===== config.mk =====
export PLATFORM = ihp-sg13g2
export DESIGN_NAME = mem_debug_ctrl
export DESIGN_NICKNAME = d
export VERILOG_FILES = /design/src/rtl/mem_debug_ctrl.sv
export SDC_FILE = /design/constraint.sdc
export NUM_CORES = 1
export LEC_CHECK = 0
export BUFFER_PORTS_ARGS = -buffer_cell sg13g2_buf_2
export CAP_MARGIN = 20
export CORE_UTILIZATION = 60
export CTS_CLUSTER_DIAMETER = 60
export DETAILED_ROUTE_END_ITERATION = 10
export MAX_ROUTING_LAYER = Metal4
export PLACE_DENSITY = 0.9
export SYNTH_ARGS = -nofsm -noshare
export SYNTH_HDL_FRONTEND = slang
export SYNTH_SLANG_ARGS = --single-unit

===== constraint.sdc =====
create_clock -name clk_i -period 3.2 [get_ports clk_i]
set_input_delay 0.16 -clock clk_i [delete_from_list [all_inputs] [get_ports clk_i]]
set_output_delay 0.16 -clock clk_i [all_outputs]
set_load 0.005 [all_outputs]

===== src/rtl/mem_debug_ctrl.sv =====
// ============================================================================
// Module   : mem_debug_ctrl (with package mem_cfg_pkg)
// Purpose  : Push-button memory inspector and debug writer. Four debounced
//            buttons step/home a current address and queue byte/word pattern
//            writes. A programmer byte-write port has zero-latency priority
//            access to the memory and holds off debug writes for a while
//            after its last write.
// Ports    : clk_i, rst_i          - clock, synchronous active-high reset
//            btn_i[3:0]            - raw buttons {word, byte, home, step}
//            prog_we_i/addr_i/data_i - programmer byte-write port
//            mem_addr_o/data_o/we_o/width_o - memory request
//            mem_dout_i            - memory read data
//            disp_addr_o/data_o    - inspection display
//            prog_busy_o           - programmer activity / holdoff
// Revision : 1.0 - initial release
// ============================================================================
`default_nettype none

package mem_cfg_pkg;
  typedef enum logic {MEM_BYTE = 1'b0, MEM_WORD = 1'b1} mem_width_t;
endpackage

module mem_debug_ctrl
  import mem_cfg_pkg::*;
#(
  parameter int              ADDR_W          = 10,
  parameter int              DATA_W          = 32,
  parameter int              DEBOUNCE_CYCLES = 100000,
  parameter int              REPEAT_CYCLES   = 25000000,
  parameter int              STEP            = 1,
  parameter int              HOLDOFF_CYCLES  = 16,
  parameter logic [7:0]      PATTERN_B       = 8'hA7,
  parameter logic [DATA_W-1:0] PATTERN_W     = DATA_W'(32'h0DEFACED)
) (
  input  logic              clk_i,
  input  logic              rst_i,
  input  logic [3:0]        btn_i,
  input  logic              prog_we_i,
  input  logic [ADDR_W-1:0] prog_addr_i,
  input  logic [7:0]        prog_data_i,
  output logic [ADDR_W-1:0] mem_addr_o,
  output logic [DATA_W-1:0] mem_data_o,
  output logic              mem_we_o,
  output mem_width_t        mem_width_o,
  input  logic [DATA_W-1:0] mem_dout_i,
  output logic [ADDR_W-1:0] disp_addr_o,
  output logic [DATA_W-1:0] disp_data_o,
  output logic              prog_busy_o
);

  localparam int DB_W  = $clog2(DEBOUNCE_CYCLES + 1);
  localparam int REP_W = $clog2(REPEAT_CYCLES + 1);
  localparam int HO_W  = $clog2(HOLDOFF_CYCLES + 1);
  localparam logic [DB_W-1:0]   DB_LAST   = DB_W'(DEBOUNCE_CYCLES - 1);
  localparam logic [REP_W-1:0]  REP_LAST  = REP_W'(REPEAT_CYCLES - 1);
  localparam logic [HO_W-1:0]   HOLD_LOAD = HO_W'(HOLDOFF_CYCLES);
  localparam logic [ADDR_W-1:0] STEP_INC  = ADDR_W'(STEP);

  typedef enum logic [1:0] {IDLE = 2'd0, PROG = 2'd1, DBG_WR = 2'd2} state_t;

  state_t            state, next_state;
  logic [3:0]        level;       // accepted (debounced) button levels
  logic [3:0]        level_q;     // accepted levels one cycle ago
  logic [3:0]        press;
  logic [REP_W-1:0]  rep_cnt;
  logic [HO_W-1:0]   hold_cnt;
  logic [ADDR_W-1:0] cur_addr;
  logic              pend_valid;
  mem_width_t        pend_width;
  logic              step_evt, do_step, do_home, do_byte, do_word, consume;

  // btn_i is sampled directly; the debounce window absorbs bounce and the
  // buttons are assumed to be synchronised to clk_i upstream.
  for (genvar gi = 0; gi < 4; gi++) begin : g_debounce
    logic            lvl;
    logic [DB_W-1:0] cnt;
    always_ff @(posedge clk_i) begin
      if (rst_i) begin
        lvl <= 1'b0;
        cnt <= '0;
      end else if (btn_i[gi] != lvl) begin
        if (cnt == DB_LAST) begin
          lvl <= btn_i[gi];
          cnt <= '0;
        end else begin
          cnt <= cnt + 1'b1;
        end
      end else begin
        cnt <= '0;
      end
    end
    assign level[gi] = lvl;
  end

  assign press = level & ~level_q;

  // rep_cnt is 0 in the press cycle and wraps every REPEAT_CYCLES while the
  // step level is held, so a wrap back to 0 marks each auto-repeat.
  assign step_evt = press[0] | (level[0] & level_q[0] & (rep_cnt == '0));

  // Lowest-index event wins; the rest are dropped.
  assign do_step = step_evt;
  assign do_home = press[1] & ~step_evt;
  assign do_byte = press[2] & ~step_evt & ~press[1];
  assign do_word = press[3] & ~step_evt & ~press[1] & ~press[2];
  assign consume = (state == DBG_WR) & ~prog_we_i;

  always_ff @(posedge clk_i) begin
    if (rst_i) state <= IDLE;
    else       state <= next_state;
  end

  always_ff @(posedge clk_i) begin
    if (rst_i) begin
      level_q    <= '0;
      rep_cnt    <= '0;
      hold_cnt   <= '0;
      cur_addr   <= '0;
      pend_valid <= 1'b0;
      pend_width <= MEM_BYTE;
    end else begin
      level_q <= level;
      if (!level[0] || rep_cnt == REP_LAST) rep_cnt <= '0;
      else                                 rep_cnt <= rep_cnt + 1'b1;
      if (do_step)      cur_addr <= cur_addr + STEP_INC;
      else if (do_home) cur_addr <= '0;
      if (prog_we_i)            hold_cnt <= HOLD_LOAD;
      else if (hold_cnt != '0)  hold_cnt <= hold_cnt - 1'b1;
      // A newly queued write takes precedence over consuming the old one.
      if (do_byte) begin
        pend_valid <= 1'b1;
        pend_width <= MEM_BYTE;
      end else if (do_word) begin
        pend_valid <= 1'b1;
        pend_width <= MEM_WORD;
      end else if (consume) begin
        pend_valid <= 1'b0;
      end
    end
  end

  always_comb begin
    next_state  = state;
    mem_addr_o  = cur_addr;
    mem_data_o  = '0;
    mem_width_o = MEM_BYTE;
    mem_we_o    = 1'b0;
    case (state)
      IDLE: begin
        if (prog_we_i)       next_state = PROG;
        else if (pend_valid) next_state = DBG_WR;
      end
      // Leaving on hold_cnt==1 makes the counter hit 0 on the same edge,
      // giving exactly HOLDOFF_CYCLES busy cycles after the last write.
      PROG: begin
        if (!prog_we_i && hold_cnt <= HO_W'(1)) next_state = IDLE;
      end
      DBG_WR:  next_state = prog_we_i ? PROG : IDLE;
      default: next_state = IDLE;
    endcase
    // The programmer path is purely combinational so it also works in reset.
    if (prog_we_i) begin
      mem_addr_o  = prog_addr_i;
      mem_data_o  = DATA_W'(prog_data_i);
      mem_width_o = MEM_BYTE;
      mem_we_o    = 1'b1;
    end else if (state == DBG_WR) begin
      mem_we_o    = 1'b1;
      mem_width_o = pend_width;
      mem_data_o  = (pend_width == MEM_WORD) ? PATTERN_W : DATA_W'(PATTERN_B);
    end
  end

  assign prog_busy_o = prog_we_i | (state == PROG);
  assign disp_addr_o = cur_addr;
  assign disp_data_o = prog_busy_o ? '0 : mem_dout_i;

endmodule

`default_nettype wire

===== ihp-sg13g2_excerpts/config.mk =====
# From ihp-sg13g2/config.mk (excerpt)
# A value set with ?= is a default, which the design's own settings replace.
export DONT_USE_CELLS += \
sg13g2_lgcp_1 \
sg13g2_sighold \
sg13g2_slgcp_1 \
sg13g2_dfrbp_2
export IO_PLACER_V ?= Metal2
export IO_PLACER_H ?= Metal3
export MIN_ROUTING_LAYER    ?= Metal2
export MAX_ROUTING_LAYER    ?= Metal5

===== ihp-sg13g2_excerpts/tech.lef =====
# From ihp-sg13g2/lef/sg13g2_tech.lef (excerpt)
LAYER Metal1
  TYPE ROUTING ;
  DIRECTION HORIZONTAL ;
  PITCH 0.42 ;
  WIDTH 0.16 ;
END Metal1
LAYER Metal2
  TYPE ROUTING ;
  DIRECTION VERTICAL ;
  PITCH 0.48 ;
  WIDTH 0.20 ;
END Metal2
LAYER Metal3
  TYPE ROUTING ;
  DIRECTION HORIZONTAL ;
  PITCH 0.42 ;
  WIDTH 0.20 ;
END Metal3
LAYER Metal4
  TYPE ROUTING ;
  DIRECTION VERTICAL ;
  PITCH 0.48 ;
  WIDTH 0.20 ;
END Metal4
LAYER Metal5
  TYPE ROUTING ;
  DIRECTION HORIZONTAL ;
  PITCH 0.42 ;
  WIDTH 0.20 ;
END Metal5
# From ihp-sg13g2/lef/sg13g2_stdcell.lef (excerpt)
SITE CoreSite
  CLASS CORE ;
  SIZE 0.48 BY 3.78 ;
END CoreSite

===== ihp-sg13g2_excerpts/setRC.tcl =====
# From ihp-sg13g2/setRC.tcl (excerpt)
# Resistance in kohm and capacitance in pF, per um of wire. Final timing uses extracted values instead.
set_layer_rc -layer Metal2 -resistance 2.53519E-03 -capacitance 1.69121E-04
set_layer_rc -layer Metal3 -resistance 1.54329E-03 -capacitance 1.82832E-04
set_layer_rc -layer Metal4 -resistance 6.31424E-04 -capacitance 1.66454E-04
set_layer_rc -layer Metal5 -resistance 6.84051E-04 -capacitance 8.57431E-05
set_wire_rc -signal -resistance 2.07259E-03 -capacitance 1.73072E-04
set_wire_rc -clock -resistance 2.48603E-03 -capacitance 1.44812E-04

===== ihp-sg13g2_excerpts/cells.lib =====
/* Parts of the Liberty data used for synthesis and timing (excerpt, values as in the source).
   Cells: for some kinds of gate, the type with the most instances after synthesis of run 1. Some
   cells of the worst setup path after layout of run 1 are included. Delay tables are given for some
   arcs of that path, cut to the rows and columns near its slews and loads. Further tables are
   examples, with their first few index points only. Everything else is left out. */
/* ihp-sg13g2/lib/sg13g2_stdcell_typ_1p20V_25C.lib */
library (sg13g2_stdcell_typ_1p20V_25C) {
  delay_model : table_lookup;
  capacitive_load_unit (1,pf);
  leakage_power_unit : "1pW";
  time_unit : "1ns";
  voltage_unit : "1V";
  input_threshold_pct_fall : 50;
  input_threshold_pct_rise : 50;
  nom_temperature : 25;
  nom_voltage : 1.2;
  output_threshold_pct_fall : 50;
  output_threshold_pct_rise : 50;
  slew_lower_threshold_pct_fall : 20;
  slew_lower_threshold_pct_rise : 20;
  slew_upper_threshold_pct_fall : 80;
  slew_upper_threshold_pct_rise : 80;
  operating_conditions (sg13g2_stdcell_typ_1p20V_25C) {
    process : 1;
    temperature : 25;
    voltage : 1.2;
  }
  power_lut_template (POWER_7x7ds1) {
    variable_1 : input_transition_time;
    variable_2 : total_output_net_capacitance;
  }
  lu_table_template (TIMING_DELAY_7x7ds1) {
    variable_1 : input_net_transition;
    variable_2 : total_output_net_capacitance;
  }
  power_lut_template (passive_POWER_7x1ds1) {
    variable_1 : input_transition_time;
  }
  cell (sg13g2_and2_1) {
    area : 9.072;
    cell_leakage_power : 137.61;
    pin (X) {
      direction : "output";
      function : "(A*B)";
      max_capacitance : 0.3;
    }
    pin (A) {
      direction : "input";
      capacitance : 0.00254256;
    }
    pin (B) {
      direction : "input";
      capacitance : 0.00253612;
    }
  }
  cell (sg13g2_buf_1) {
    area : 7.2576;
    pin (X) {
      direction : "output";
      function : "A";
      max_capacitance : 0.3;
      timing () {
        related_pin : "A";
        timing_sense : positive_unate;
        timing_type : combinational;
        cell_rise (TIMING_DELAY_7x7ds1) {
          index_1 ("0.0966, 0.174, 0.3294, 0.6408");
          index_2 ("0.0234, 0.039, 0.0648");
          values ( \
            "0.149228, 0.192875, 0.26469", \
            "0.170779, 0.214343, 0.286279", \
            "0.202704, 0.246186, 0.317797", \
            "0.249008, 0.292117, 0.363637" \
          );
        }
      }
    }
    pin (A) {
      direction : "input";
      capacitance : 0.00226339;
    }
  }
  cell (sg13g2_dfrbpq_1) {
    area : 48.9888;
    cell_leakage_power : 510.516;
    pin (Q) {
      direction : "output";
      function : "IQ";
      max_capacitance : 0.3;
      timing () {
        related_pin : "CLK";
        timing_sense : non_unate;
        timing_type : rising_edge;
        cell_rise (TIMING_DELAY_7x7ds1) {
          index_1 ("0.0186, 0.0966, 0.174");
          index_2 ("0.0234, 0.039, 0.0648");
          values ( \
            "0.221556, 0.264872, 0.336742", \
            "0.259702, 0.303134, 0.374646", \
            "0.28525, 0.328671, 0.400172" \
          );
        }
      }
    }
    pin (CLK) {
      direction : "input";
      capacitance : 0.00276968;
      internal_power () {
        rise_power (passive_POWER_7x1ds1) {
          index_1 ("0.0186, 0.0966");
          values ( \
            "0.0110468, 0.0106605" \
          );
        }
      }
    }
    pin (D) {
      direction : "input";
      capacitance : 0.00141962;
    }
    pin (RESET_B) {
      direction : "input";
      capacitance : 0.00508666;
    }
    ff (IQ,IQN) {
      clear : "RESET_B'";
      clocked_on : "CLK";
      next_state : "D";
    }
  }
  cell (sg13g2_nand2_1) {
    area : 7.2576;
    pin (Y) {
      direction : "output";
      function : "!(A*B)";
      max_capacitance : 0.3;
      timing () {
        related_pin : "A";
        timing_sense : negative_unate;
        timing_type : combinational;
        cell_fall (TIMING_DELAY_7x7ds1) {
          index_1 ("0.0966, 0.174");
          index_2 ("0.001, 0.0234");
          values ( \
            "0.0529312, 0.165599", \
            "0.0657727, 0.201198" \
          );
        }
      }
    }
    pin (A) {
      direction : "input";
      capacitance : 0.00288593;
    }
    pin (B) {
      direction : "input";
      capacitance : 0.00297812;
    }
  }
  cell (sg13g2_nand4_1) {
    area : 10.8864;
    pin (Y) {
      direction : "output";
      function : "!(A*B*C*D)";
      max_capacitance : 0.3;
      timing () {
        related_pin : "A";
        timing_sense : negative_unate;
        timing_type : combinational;
        cell_fall (TIMING_DELAY_7x7ds1) {
          index_1 ("0.0966, 0.174");
          index_2 ("0.001, 0.0234, 0.039, 0.0648");
          values ( \
            "0.0832838, 0.269501, 0.392465, 0.595222", \
            "0.101703, 0.302745, 0.426483, 0.629321" \
          );
        }
      }
    }
    pin (A) {
      direction : "input";
      capacitance : 0.00287103;
    }
    pin (B) {
      direction : "input";
      capacitance : 0.00301034;
    }
    pin (C) {
      direction : "input";
      capacitance : 0.00302907;
    }
    pin (D) {
      direction : "input";
      capacitance : 0.00299934;
    }
  }
  cell (sg13g2_nor2_1) {
    area : 7.2576;
    cell_leakage_power : 82.9235;
    pin (Y) {
      direction : "output";
      function : "!(A+B)";
      max_capacitance : 0.3;
      timing () {
        related_pin : "A";
        timing_sense : negative_unate;
        timing_type : combinational;
        cell_rise (TIMING_DELAY_7x7ds1) {
          index_1 ("0.174, 0.3294");
          index_2 ("0.001, 0.0234, 0.039");
          values ( \
            "0.078468, 0.231196, 0.322426", \
            "0.0942048, 0.278964, 0.376611" \
          );
        }
        cell_fall (TIMING_DELAY_7x7ds1) {
          index_1 ("0.0966, 0.174");
          index_2 ("0.001, 0.0234");
          values ( \
            "0.0514367, 0.123247", \
            "0.0665129, 0.158645" \
          );
        }
      }
      internal_power () {
        related_pin : "B";
        rise_power (POWER_7x7ds1) {
          index_1 ("0.0186, 0.0966");
          index_2 ("0.001, 0.0234");
          values ( \
            "0.00214703, 0.00254861", \
            "0.00206685, 0.00230515" \
          );
        }
      }
    }
    pin (A) {
      direction : "input";
      capacitance : 0.00304068;
    }
    pin (B) {
      direction : "input";
      capacitance : 0.00291906;
    }
  }
  cell (sg13g2_o21ai_1) {
    area : 9.072;
    pin (Y) {
      direction : "output";
      function : "!((A1+A2)*B1)";
      max_capacitance : 0.3;
      timing () {
        related_pin : "A2";
        timing_sense : negative_unate;
        timing_type : combinational;
        cell_rise (TIMING_DELAY_7x7ds1) {
          index_1 ("0.0186, 0.0966, 0.174");
          index_2 ("0.001, 0.0234, 0.039");
          values ( \
            "0.0584838, 0.216364, 0.323736", \
            "0.0878974, 0.251992, 0.359716", \
            "0.108542, 0.286795, 0.394957" \
          );
        }
      }
    }
    pin (A1) {
      direction : "input";
      capacitance : 0.00337155;
    }
    pin (A2) {
      direction : "input";
      capacitance : 0.0033406;
    }
    pin (B1) {
      direction : "input";
      capacitance : 0.00320963;
    }
  }
  cell (sg13g2_xor2_1) {
    area : 14.5152;
    cell_leakage_power : 184.817;
    pin (X) {
      direction : "output";
      function : "(A^B)";
      max_capacitance : 0.3;
    }
    pin (A) {
      direction : "input";
      capacitance : 0.00574527;
    }
    pin (B) {
      direction : "input";
      capacitance : 0.00513561;
    }
  }
}

## After elaboration in Yosys (flattened, before gate mapping)

Index checks and enable logic that the tools add are counted.

| word-level totals | value |
|---|---|
| register bits | 120 |
| input bits | 57 |
| output and inout bits | 87 |

| cells by class | value |
|---|---|
| $add $sub $neg | 7 |
| order comparisons | 1 |
| equal/unequal tests | 13 |
| muxes and demuxes | 21 |
| bitwise operators | 21 |
| reductions and logical operators | 22 |

Operators with widths:

| cell | number |
|---|---|
| $mux 28 | 3 |
| $add 17x1->17 const B | 4 |
| $eq 17x17->1 const B | 4 |
| $mux 32 | 1 |
| $mux 10 | 3 |
| $add 25x1->25 const B | 1 |
| $eq 25x25->1 const B | 1 |
| $logic_not 25->1 | 1 |
| $reduce_or 3->1 | 4 |
| $add 10x1->10 const B | 1 |
| $mux 5 | 2 |
| $reduce_and 2->1 | 5 |
| $and 1x1->1 | 9 |
| $mux 1 | 8 |
| $not 1->1 | 8 |
| $mux 2 | 3 |
| $pmux 2 s3 | 1 |
| $reduce_or 2->1 | 3 |
| $le 5x1->1 const B | 1 |
| $reduce_bool 5->1 | 1 |
| $sub 5x1->5 const B | 1 |
| $and 4x4->4 | 1 |
| $ne 1x1->1 | 4 |
| $not 4->4 | 1 |
| 11 further kinds | 14 |

## Depth between registers and ports, before layout

Gate-level depths: netlist of run 1.

| logic depth | value |
|---|---|
| word-level depth | 9 |
| depth in mapped cells | 9 |
| depth with buffers taken out | 5 |

## Least setup slack after synthesis of run 1

OpenSTA, ideal clock, no wires.

| path | value |
|---|---|
| path kind | register to register |
| start | register rep_cnt[0] |
| end | register rep_cnt[16] |
| library setup time | 120 ps |
| arrival time | 1061 ps |
| data required time | 3080 ps |
| path slack | 2019 ps |
| cell stages (with the launch flop) | 9 |
| buffers on the path | 3 |
| period minus slack after synthesis | 1181 ps |
| cell sequence | dfrbpq_1 buf_8 nand4_1 buf_4 nor4_2 buf_8 nand3_1 xor2_1 nor2_2 |

| on the way | value |
|---|---|
| cells in the longest elaborated chain, start to end | 3 |
| elaborated cells between the ends (all ways) | 4 |

Ends and longest elaborated chain:

| element | RTL line | text |
|---|---|---|
| start, declared | 65 | `logic [REP_W-1:0] rep_cnt;` |
| start signal, assigned | 124 | `else rep_cnt <= rep_cnt + 1'b1;` |
| branches (longest 3 deep; another with $add 25x1->25) | -- |  |

Several ways; the timed one is not identified.
A chain may end at the register's enable or synchronous reset.

## Final worst setup path of run 1

| path | value |
|---|---|
| start | register rep_cnt[0] |
| end | register rep_cnt[2] |

The elaborated chain is that of the path after synthesis.

## The excerpt's cells in the synthesized netlist of run 1

Cells by type:

| cell | number | area (um^2) |
|---|---|---|
| dfrbpq_1 | 120 | 5878.7 |
| nor2_1 | 104 | 754.8 |
| xor2_1 | 51 | 740.3 |
| and2_1 | 44 | 399.2 |
| buf_1 | 42 | 304.8 |
| nand2_1 | 42 | 304.8 |
| nand4_1 | 29 | 315.7 |
| o21ai_1 | 11 | 99.8 |
| other types (26) | 265 | 3002.7 |
| total | 708 | 11800.7 |

## Slew, load and delay along the final worst setup path of run 1

With extracted wires. A load is pins plus wire; the timer also models wire resistance, so a delay can differ from the table's value at that load.

| start of the path | value |
|---|---|
| path kind | register to register |
| launch clock arrival | 0.3562 ns |

Arcs:

| cell | arc | edges | wire delay to the input (ns) | slew at the input (ns) | fanout | load capacitance (pF) | arc delay (ns) | arrival at the output (ns) |
|---|---|---|---|---|---|---|---|---|
| dfrbpq_1 | CLK to Q | rise to rise | 0.0000 | 0.0231 | 6 | 0.0264 | 0.2320 | 0.5882 |
| nand4_1 | A to Y | rise to fall | 0.0001 | 0.1128 | 5 | 0.0260 | 0.2965 | 0.8848 |
| nor2_1 | A to Y | fall to rise | 0.0003 | 0.3078 | 3 | 0.0140 | 0.1970 | 1.0821 |
| nand2_1 | A to Y | rise to fall | 0.0001 | 0.1628 | 1 | 0.0037 | 0.0800 | 1.1621 |
| o21ai_1 | A2 to Y | fall to rise | 0.0000 | 0.0576 | 5 | 0.0260 | 0.2518 | 1.4140 |
| buf_1 | A to X | rise to rise | 0.0001 | 0.2805 | 8 | 0.0397 | 0.2377 | 1.6518 |
| buf_1 | A to X | rise to rise | 0.0008 | 0.1678 | 6 | 0.0284 | 0.1827 | 1.8353 |
| nor2_1 | A to Y | rise to fall | 0.0003 | 0.1220 | 1 | 0.0048 | 0.0696 | 1.9052 |

| end of the path | value |
|---|---|
| arrival time | 1.9052 ns |
| data required time | 3.4339 ns |
| path slack | 1.5286 ns |

==> flow_metrics.py, run 1 <==
metrics = {
    "synth": {
        "synthCells": 708,
        "synth.mux.area_fraction_pct": 1.69,
        "yosys-top-cells-area": "dfrbpq_1, nor2_1, xor2_1",
        "yosysTopAreaCell": "dfrbpq_1",
        "synthFlopType": "dfrbpq_1",
        "synth_compound_gate_area_share_pct": 4.26,
        "yosys_warnings": 1,
        "synth_seq_cells": 120,
        "synth_cell_type_count": 34,
        "synth_area_um2": 11800,
        "synth.most_common_cell": "dfrbpq_1",
        "avgSynthCellArea_um2": 16.7,
        "seq_area_frac_synth_pct": 49.8,
        "synth-simple-area-share_pct": 26.1,
        "synth_comb_area_leader": "simple AND/OR/NAND/NOR gates",
        "synth_top_area_share_pct": 49.8,
        "yosys.area_share.xor_xnor_pct": 11.2,
        "synth_common_cells": "dfrbpq_1, nor2_1, xor2_1",
    },
    "global_route": {
        "grt_pass1_wl_um": 35600,
        "grt_pass1_vias": 5350,
        "grt_start_max_net_pins": 17,
        "grt_use_total_pct": 13.8,
        "grt_overflow": 0,
        "antenna_found_initial": 0,
    },
    "worst_setup_path": {
        "cp_max_fo": 8,
        "cp_cell_sequence": "nand4_1, nor2_1, nand2_1, o21ai_1, buf_1, buf_1, nor2_1",
        "rrSetupSlack_ns": 1.53,
        "reg2reg_from": "rep_cnt[0]",
        "critical_path.max_stage_delay_ns": 0.30,
        "criticalPathCategory": "reg -> reg",
        "cp_data_arrival_time_ns": 1.91,
        "r2r_end": "rep_cnt[2]",
        "worst_r2r_path_depth": 7,
        "cp_slowest_cell": "nand4_1",
        "worst_ep_required_time_ns": 3.43,
        "cp-end-kind": "flop",
        "worstSetupStartpointType": "flop",
    },
    "route": {
        "firstDrtPassIters": 4,
        "drt_iter0_markers": 301,
        "vias": 5447,
        "drt-total-wl_um": 22500,
        "post_drt_wl_per_cell_um": 22.8,
        "drtAntennaViolNets": 0,
        "drc": 0,
        "vias_per_cell": 5.52,
    },
    "finish": {
        "layout.nets": 1037,
        "area_growth_pct": 27.5,
        "antenna_cells": 0,
        "drive_gt1_share_pct": 19.8,
    },
    "worst_hold_path": {
        "hold_depth": 3,
        "hold_end": "g_debounce[1].lvl",
        "hold_path_class": "in -> reg",
        "min_from": "btn_i[1]",
    },
    "clock_tree": {
        "cts_root_buffer": "buf_8",
        "worstSkewPairLatency_ns": 0.36,
        "clkTransAtPathRegs_ns": 0.02,
        "cts_htree_levels": 5,
        "cts_buffers": 49,
        "numClockSinks": 120,
        "cts_tree": "built",
        "cts-resized-gates": 0,
        "cts_buffer_depth": 3,
    },
    "placement": {
        "place.gp.congestion": 0.717,
        "place.port_buffers": 133,
        "hpwl_um": 15800,
    },
    "floorplanning": {
        "die_h_um": 175,
        "design.portCount": 144,
        "dieArea_um2": 30700,
        "taps": 0,
        "core-area_um2": 19000,
        "start_util_pct": 62.1,
        "die_x_um": 175,
        "fp-row-count": 36,
    },
    "pwr": {
        "p_leak_nw": 363,
        "power_density_nw_per_um2": 283,
        "ir_drop_mv": 4.60,
    },
    "timing": {
        "drv_fanout": 1,
        "finalHoldViolCount": 0,
        "timing.hold.ws_ns": 0.0726,
        "worstMarginPinSlew_ns": 0.590,
        "fmax_ghz": 0.598,
        "period_minus_slack_ns": 1.67,
        "post-route-period-util_pct": 52.2,
        "timing.slew.headroom_pct": 76.5,
        "setup_violations": 0,
        "rsz0062_at_grt": "false",
        "setup_tns_ns": 0,
        "final.setup_skew_ns": 0.00920,
        "maxSlewViolCount": 0,
    },
    "status": {
        "violations": "fanout limit",
        "outcome": "finished with violations",
    },
    "run": {
        "cap_violations": 0,
    },
}
## worst max path at each step
stage | depth (start not counted) | slack (ns) | end | startpoint
6_report | 7 | 1.53 | rep_cnt[2] | rep_cnt[0]
3_5_place_dp | 7 | 1.62 | rep_cnt[2] | rep_cnt[0]
3_3_place_gp | 7 | 1.68 | rep_cnt[1] | rep_cnt[0]
2_1_floorplan | 8 | 2.02 | rep_cnt[16] | rep_cnt[0]
4_1_cts | 7 | 1.55 | rep_cnt[2] | rep_cnt[0]
5_1_grt | 7 | 1.33 | rep_cnt[2] | rep_cnt[0]
## power by group
group	internal, W	switching [W]	total (W)
clock	0.00149	0.000584	0.00207
combinational	0.0000624	0.0000720	0.000135
sequential	0.00204	0.00000632	0.00205
total	0.00359	0.000662	0.00425
## sequential cells by signal, summed over array words and instances, names as in the netlist
signal,cells
state,2
g_debounce.lvl,4
hold_cnt,5
pend_valid,1
g_debounce.cnt,68
level_q,4
disp_addr_o,10
pend_width,1
rep_cnt,25
## cells in the final DEF (no fill, tap or decap), types with 3 or more instances in the layout
| cell | count |
|---|---|
| nand2_1 | 42 |
| dfrbpq_1 | 120 |
| mux2_1 | 11 |
| inv_1 | 35 |
| nor2_1 | 104 |
| and2_1 | 44 |
| xor2_1 | 51 |
| buf_2 | 133 |
| o21ai_1 | 11 |
| dlygate4sd3_1 | 3 |
| and4_1 | 15 |
| nand3_1 | 30 |
| nor4_1 | 15 |
| a21o_1 | 12 |
| tielo | 10 |
| nor3_1 | 15 |
| buf_16 | 16 |
| nor2_2 | 7 |
| xnor2_1 | 40 |
| a21oi_1 | 18 |
| a22oi_1 | 4 |
| tiehi | 120 |
| buf_1 | 23 |
| buf_8 | 33 |
| nand4_1 | 29 |
| nor2b_1 | 11 |
| nand2b_1 | 16 |
| and3_1 | 3 |
| a221oi_1 | 3 |
| or2_1 | 5 |
## final cells by class
class | instances | area, um^2
tie cells | 130 | 943
clock inverters | 8 | 43.5
repair buffers | 159 | 1420
fillers | 700 | 3960
flip-flops and latches | 120 | 5880
inverters | 27 | 147
clock buffers | 49 | 1500
multi-input cells | 493 | 5100
## routing by layer
layer / GRT usage (%) / vias to the layer above / wire (um)
Metal5: - / - / 0
Metal4: 0.310 / 0 / 925
Metal3: 15.1 / 171 / 9960
Metal2: 25.7 / 2440 / 11600
Metal1: - / 2836 / -
## per-stage QoR
stage               cells  area, um^2  setup slack, ns  util (%)  power, W
floorplan             836       12700             2.02         -   0.00214
global placement      926       13400             1.68      70.7   0.00219
detailed placement    926       13400             1.62      70.7   0.00219
CTS                   986       15000             1.55      79.1   0.00426
global route          986       15000             1.33      79.1   0.00437
finish                986       15000             1.53      79.1   0.00425
## what timing repair did
| action | in CTS | in global routing |
|---|---|---|
| endpoints found under the hold margin | 2 | 0 |
| setup endpoints to repair | 0 | 0 |
| setup buffers | 0 | 0 |
| hold buffers | 3 | 0 |
## critical path: cells and delay by family, from the launching register on
family | cells | cell delay [ns]
buf+inv | 2 | 0.42
compound gates | 1 | 0.25
simple gates | 4 | 0.65
flops | 1 | 0.23
## cell families after synthesis
logic type      count (synthesis)
mux                            11
xor+xnor                       91
other cells                     2
compound gates                 48
flops                         120
simple gates                  343
buf+inv                        93
Power figures use the tool's default switching activity.
==> run 2: changes to the inputs <==
--- a/config.mk
+++ b/config.mk
@@ -7,11 +7,11 @@
 export LEC_CHECK = 0
 export BUFFER_PORTS_ARGS = -buffer_cell sg13g2_buf_2
 export CAP_MARGIN = 20
-export CORE_UTILIZATION = 60
+export CORE_UTILIZATION = 50
 export CTS_CLUSTER_DIAMETER = 60
 export DETAILED_ROUTE_END_ITERATION = 10
 export MAX_ROUTING_LAYER = Metal4
-export PLACE_DENSITY = 0.9
+export PLACE_DENSITY = 0.8
 export SYNTH_ARGS = -nofsm -noshare
 export SYNTH_HDL_FRONTEND = slang
 export SYNTH_SLANG_ARGS = --single-unit
==> constraint.sdc (replaced) <==
create_clock -name clk_i -period 1.5 [get_ports clk_i]
set_input_delay 0.075 -clock clk_i [delete_from_list [all_inputs] [get_ports clk_i]]
set_output_delay 0.075 -clock clk_i [all_outputs]
set_load 0.005 [all_outputs]
==> run 2 against run 1 <==
  * The flow still finishes with violations (fanout limit)
  * Cell count rose by 1.3%
  * Clock skew rose by 0.013 ns
  * Non-clock buffer count rose by 13
  * Critical path depth fell by 1
  * Critical endpoint is now g_debounce[1].cnt[1]
  * Largest cell class unchanged
  * Highest routed layer unchanged
==> flow_metrics.py, run 2 (synthesis gave the netlist of run 1 again) <==
metrics = {
    "finish": {
        "layout.nets": 1050,
        "regMostFlops": "g_debounce.cnt",
        "drive_gt1_share_pct": 20.2,
        "mostFrequentLayoutCells": "buf_2, dfrbpq_1, tiehi",
        "stdcell_area_um2": 15200,
        "antenna_cells": 0,
        "final_cells": 999,
        "area_growth_pct": 28.7,
        "largest_reg_flops": 68,
        "fillCellCount": 1118,
        "layout_commonest_cell": "buf_2",
    },
    "placement": {
        "dp_cells": 936,
        "place.gp.congestion": 0.785,
        "dp_slack_ns": 0.138,
        "placed_area_um2": 13500,
        "place.port_buffers": 133,
        "hpwl_um": 15700,
    },
    "timing": {
        "fmax_ghz": 0.730,
        "timing.hold.ws_ns": 0.268,
        "period_minus_slack_ns": 1.37,
        "timing.slew.headroom_pct": 86.0,
        "final.setup_skew_ns": 0.0226,
        "rsz0062_at_grt": "false",
        "worstMarginPinSlew_ns": 0.352,
        "setup_tns_ns": 0,
        "post-route-period-util_pct": 91.3,
        "maxSlewViolCount": 0,
        "finalHoldViolCount": 0,
        "setup_violations": 0,
        "fin_ws_ns": 0.131,
        "drv_fanout": 1,
    },
    "worst_setup_path": {
        "cp-end-kind": "flop",
        "critical_path.max_stage_delay_ns": 0.29,
        "criticalPathCategory": "reg -> reg",
        "cp-startpoint": "g_debounce[1].cnt[1]",
        "reg2reg_from": "g_debounce[1].cnt[1]",
        "cp_max_fo": 7,
        "cp_data_arrival_time_ns": 1.60,
        "cpLargestDelayFamily": "simple AND/OR/NAND/NOR gates",
        "worstSetupStartpointType": "flop",
        "cp_slowest_cell": "nand4_1",
        "worst_ep_required_time_ns": 1.74,
        "cp_cell_sequence": "nand4_1, nor2_1, nand4_1, nand2b_1, buf_1, nor2_1",
        "path_buf_inv": 1,
    },
    "global_route": {
        "grt_start_max_net_pins": 17,
        "antenna_found_initial": 0,
        "grt_pass1_wl_um": 34200,
        "grt_pass1_vias": 5341,
        "grt_overflow": 0,
        "grt_use_total_pct": 11.2,
    },
    "floorplanning": {
        "die_h_um": 189,
        "design.portCount": 144,
        "taps": 0,
        "die_x_um": 189,
        "core-area_um2": 23200,
        "dieArea_um2": 35600,
        "start_util_pct": 51.0,
        "fp-row-count": 40,
    },
    "route": {
        "firstDrtPassIters": 4,
        "drtAntennaViolNets": 0,
        "vias_per_cell": 5.14,
        "post_drt_wl_per_cell_um": 21.4,
        "drt-total-wl_um": 21400,
        "drc": 0,
        "drt_iter0_markers": 215,
        "vias": 5131,
    },
    "clock_tree": {
        "clkTransAtPathRegs_ns": 0.02,
        "cts_root_buffer": "buf_8",
        "numClockSinks": 120,
        "cts_setup_buffers": 0,
        "cts_htree_levels": 5,
        "cts_buffer_depth": 3,
        "worstSkewPairLatency_ns": 0.38,
        "cts_tree": "built",
        "cts_buffers": 49,
    },
    "run": {
        "cap_violations": 0,
    },
    "status": {
        "outcome": "finished with violations",
        "violations": "fanout limit",
    },
    "worst_hold_path": {
        "min_from": "hold_cnt[0]",
        "hold_path_class": "reg -> reg",
    },
    "pwr": {
        "ir_drop_mv": 7.81,
        "power_density_nw_per_um2": 598,
        "p_leak_nw": 596,
    },
}
## run 2: cell count changes in the layout (fill, tap and decap cells not counted), sizes merged
cell / change
buf: +10
dlygate4sd3: +3
## run 2: what timing repair did
action	4_1_cts	5_1_grt
cloned	0	0
pin swaps	0	1
hold buffers	6	0
hold endpoints to repair	8	0
endpoints found under the setup margin	14	14
resized for setup	1	3
## run 2: where the power goes
group / switching [W] / internal, W / total [W]
Combinational: 0.000151 / 0.000141 / 0.000292
Clock: 0.00125 / 0.00317 / 0.00442
Sequential: 0.0000134 / 0.00436 / 0.00437
## run 2: final cells by class
type | count | area (um^2) | share of cell area, %
Clock buffer | 49 | 1500 | 9.90
Clock inverter | 8 | 43.5 | 0.287
Tie cell | 130 | 943 | 6.21
Sequential cell | 120 | 5880 | 38.7
Multi-Input combinational cell | 493 | 5120 | 33.7
Timing Repair Buffer | 172 | 1550 | 10.2
Inverter | 27 | 147 | 0.967
## run 2: path summary, 6_finish.rpt
| path | slack, ns | depth (start not counted) | end |
|---|---|---|---|
| max reg2reg | 0.13 | 6 | g_debounce[1].cnt[1] |
| max | 0.13 | 6 | g_debounce[1].cnt[1] |
| min reg2reg | 0.27 | 1 | hold_cnt[0] |
| min | 0.27 | 1 | hold_cnt[0] |
## run 2: routing by layer
| layer | up-vias | track usage [%] | routed length (um) |
|---|---|---|---|
| Metal1 | 2860 | - | - |
| Metal2 | 2222 | 20.5 | 11600 |
| Metal3 | 49 | 12.7 | 9530 |
| Metal4 | 0 | 0 | 283 |
| Metal5 | - | - | 0 |
## run 2: through the flow
step,power [W],util (%)
3_5_place_dp,0.00468,58.4
6_report,0.00909,65.6
5_1_grt,0.00934,65.6
2_1_floorplan,0.00456,-
3_3_place_gp,0.00467,58.4
4_1_cts,0.00911,65.6
## run 2: worst register-to-register path: stages, from the launching register on
cell,delay [ns]
dfrbpq_1,0.21
nand4_1,0.29
nor2_1,0.14
nand4_1,0.19
nand2b_1,0.17
buf_1,0.18
nor2_1,0.07
==> run 3: changes to the inputs <==
--- a/config.mk
+++ b/config.mk
@@ -12,6 +12,8 @@
 export DETAILED_ROUTE_END_ITERATION = 10
 export MAX_ROUTING_LAYER = Metal4
 export PLACE_DENSITY = 0.8
+export REMOVE_ABC_BUFFERS = 1
+export SLEW_MARGIN = 40
 export SYNTH_ARGS = -nofsm -noshare
 export SYNTH_HDL_FRONTEND = slang
 export SYNTH_SLANG_ARGS = --single-unit
==> run 3 against run 2 <==
  * The flow still finishes with violations (fanout limit)
  * First-iteration DRC count decreased by 26%
  * Sequential share of layout area decreased by 0.24 points
  * Maximum frequency decreased by 2.8%
  * Flip-flop and latch count is the same
  * Cell count up 0.60%
  * Hold slack about the same
  * Clock-buffer cell count is the same
  * Register-to-register slack got worse by 0.04 ns
  * Critical endpoint is now g_debounce[1].lvl
  * Largest cell class unchanged
==> flow_metrics.py, run 3 (synthesis gave the netlist of run 1 again) <==
metrics = {
    "pwr": {
        "p_sw_w": 0.00137,
        "ir_drop_mv": 10.3,
        "swShare_pct": 15.2,
        "total_power_w": 0.00905,
        "p_seq_share_pct": 48.4,
        "p_leak_nw": 595,
        "power_frac_comb_pct": 3.3,
        "power_frac_clock_pct": 48.4,
        "p_int_w": 0.00767,
        "power_density_nw_per_um2": 592,
    },
    "worst_hold_path": {
        "hold_depth": 2,
        "min_from": "pend_valid",
        "hold_path_class": "reg -> reg",
    },
    "status": {
        "outcome": "finished with violations",
        "violations": "fanout limit",
    },
    "floorplanning": {
        "fp-row-count": 40,
        "start_util_pct": 51.0,
        "die_x_um": 189,
        "die_h_um": 189,
        "core-area_um2": 23200,
        "design.portCount": 144,
        "taps": 0,
        "dieArea_um2": 35600,
    },
    "worst_setup_path": {
        "cp-startpoint": "g_debounce[1].cnt[0]",
        "critical_path.max_stage_delay_ns": 0.36,
        "cp_max_fo": 5,
        "worstSetupStartpointType": "flop",
        "worst_path_most_repeated_cell": "nand4_1",
        "cp_cell_sequence": "nand4_1, nor2_1, nand4_1, mux2_1, nor2b_1, dlygate4sd3_1",
        "reg2reg_from": "g_debounce[1].cnt[0]",
        "cp-end-kind": "flop",
        "criticalPathCategory": "reg -> reg",
        "cp_slowest_cell": "dlygate4sd3_1",
        "cp_data_arrival_time_ns": 1.65,
        "worst_r2r_path_depth": 6,
        "worst_ep_required_time_ns": 1.74,
        "rrSetupSlack_ns": 0.09,
    },
    "route": {
        "drt_iter0_markers": 159,
        "wl_metal2_um": 10700,
        "drtAntennaViolNets": 0,
        "drc": 0,
        "drt-total-wl_um": 20400,
        "vias": 5206,
        "post_drt_wl_per_cell_um": 20.3,
        "firstDrtPassIters": 4,
        "wl_metal4_um": 195,
        "metal3_length_um": 9530,
        "vias_per_cell": 5.18,
    },
    "placement": {
        "place.gp.congestion": 0.815,
        "place.port_buffers": 133,
        "hpwl_um": 15300,
    },
    "finish": {
        "layout_commonest_cell": "buf_2",
        "area_growth_pct": 29.5,
        "mostFrequentLayoutCells": "buf_2, dfrbpq_1, tiehi",
        "drive_gt1_share_pct": 20.4,
        "largest_reg_flops": 68,
        "regMostFlops": "g_debounce.cnt",
        "antenna_cells": 0,
        "layout.nets": 1056,
    },
    "timing": {
        "setup_violations": 0,
        "timing.slew.headroom_pct": 87.5,
        "period_minus_slack_ns": 1.41,
        "finalHoldViolCount": 0,
        "fmax_ghz": 0.710,
        "rsz0062_at_grt": "true",
        "worstMarginPinSlew_ns": 0.314,
        "drv_fanout": 1,
        "post-route-period-util_pct": 93.9,
        "maxSlewViolCount": 0,
        "timing.hold.ws_ns": 0.268,
        "final.setup_skew_ns": 0.00532,
    },
    "global_route": {
        "grt_use_total_pct": 10.8,
        "grt_start_max_net_pins": 17,
        "grt_pass1_vias": 5315,
        "antenna_found_initial": 0,
        "grt_pass1_wl_um": 33000,
        "grt_overflow": 0,
    },
    "run": {
        "cap_violations": 0,
    },
    "clock_tree": {
        "cts_htree_levels": 5,
        "clkTransAtPathRegs_ns": 0.02,
        "numClockSinks": 120,
        "cts_root_buffer": "buf_8",
        "cts_buffer_depth": 3,
        "cts_tree": "built",
        "worstSkewPairLatency_ns": 0.36,
        "cts_buffers": 49,
    },
}
-- run 3: layer usage --
| metal | share of wire [%] | vias to the layer above | global-route usage [%] |
|---|---|---|---|
| Metal2 | 52 | 2290 | 19.3 |
| Metal1 | - | 2874 | - |
| Metal3 | 47 | 42 | 12.6 |
| Metal5 | 0 | - | - |
| Metal4 | 0.96 | 0 | 0 |
-- run 3: repair_timing --
item / 4_1_cts / 5_1_grt
setup endpoints to repair: 0 / 34
resized for setup: 0 / 6
hold endpoints to repair: 11 / 0
hold buffers: 8 / 0
setup buffers: 0 / 2
-- run 3: critical path, delay by kind of cell (launching register included) --
kind | cells | cell delay (ns)
muxes | 1 | 0.17
DFF | 1 | 0.22
and+or+nand+nor | 4 | 0.54
buffers and inverters | 1 | 0.36
-- run 3: power by group through the flow --
stage,clock [W],sequential (W),combinational (W)
4_1_cts,0.00443,0.00437,0.000290
2_1_floorplan,0,0.00440,0.000127
3_3_place_gp,0,0.00440,0.000275
5_1_grt,0.00461,0.00437,0.000330
6_report,0.00438,0.00437,0.000296
3_5_place_dp,0,0.00441,0.000279
-- run 3: layout make-up --
class / count / area (um^2)
fillers: 1101 / 7870
flip-flops and latches: 120 / 5880
multi-input cells: 493 / 5130
repair buffers: 178 / 1630
clock buffers: 49 / 1500
tie cells: 130 / 943
inverters: 27 / 147
clock inverters: 8 / 43.5
-- run 3: final timing paths --
path | endpoint
setup / recovery | g_debounce[1].lvl
hold reg to reg | state[1]
setup reg to reg | g_debounce[1].lvl
hold / removal | state[1]
-- run 3: metrics by stage --
| step | utilization, % | setup slack [ns] | area (um^2) | TNS [ns] | std cells |
|---|---|---|---|---|---|
| after floorplan | - | -0.115 | 12100 | -2.54 | 770 |
| after global placement | 58.6 | 0.216 | 13600 | 0 | 938 |
| after detailed placement | 58.6 | 0.167 | 13600 | 0 | 938 |
| after CTS | 65.8 | 0.0177 | 15200 | 0 | 1003 |
| after global routing | 66.0 | -0.0391 | 15300 | -0.0391 | 1005 |
| final | 66.0 | 0.0914 | 15300 | 0 | 1005 |
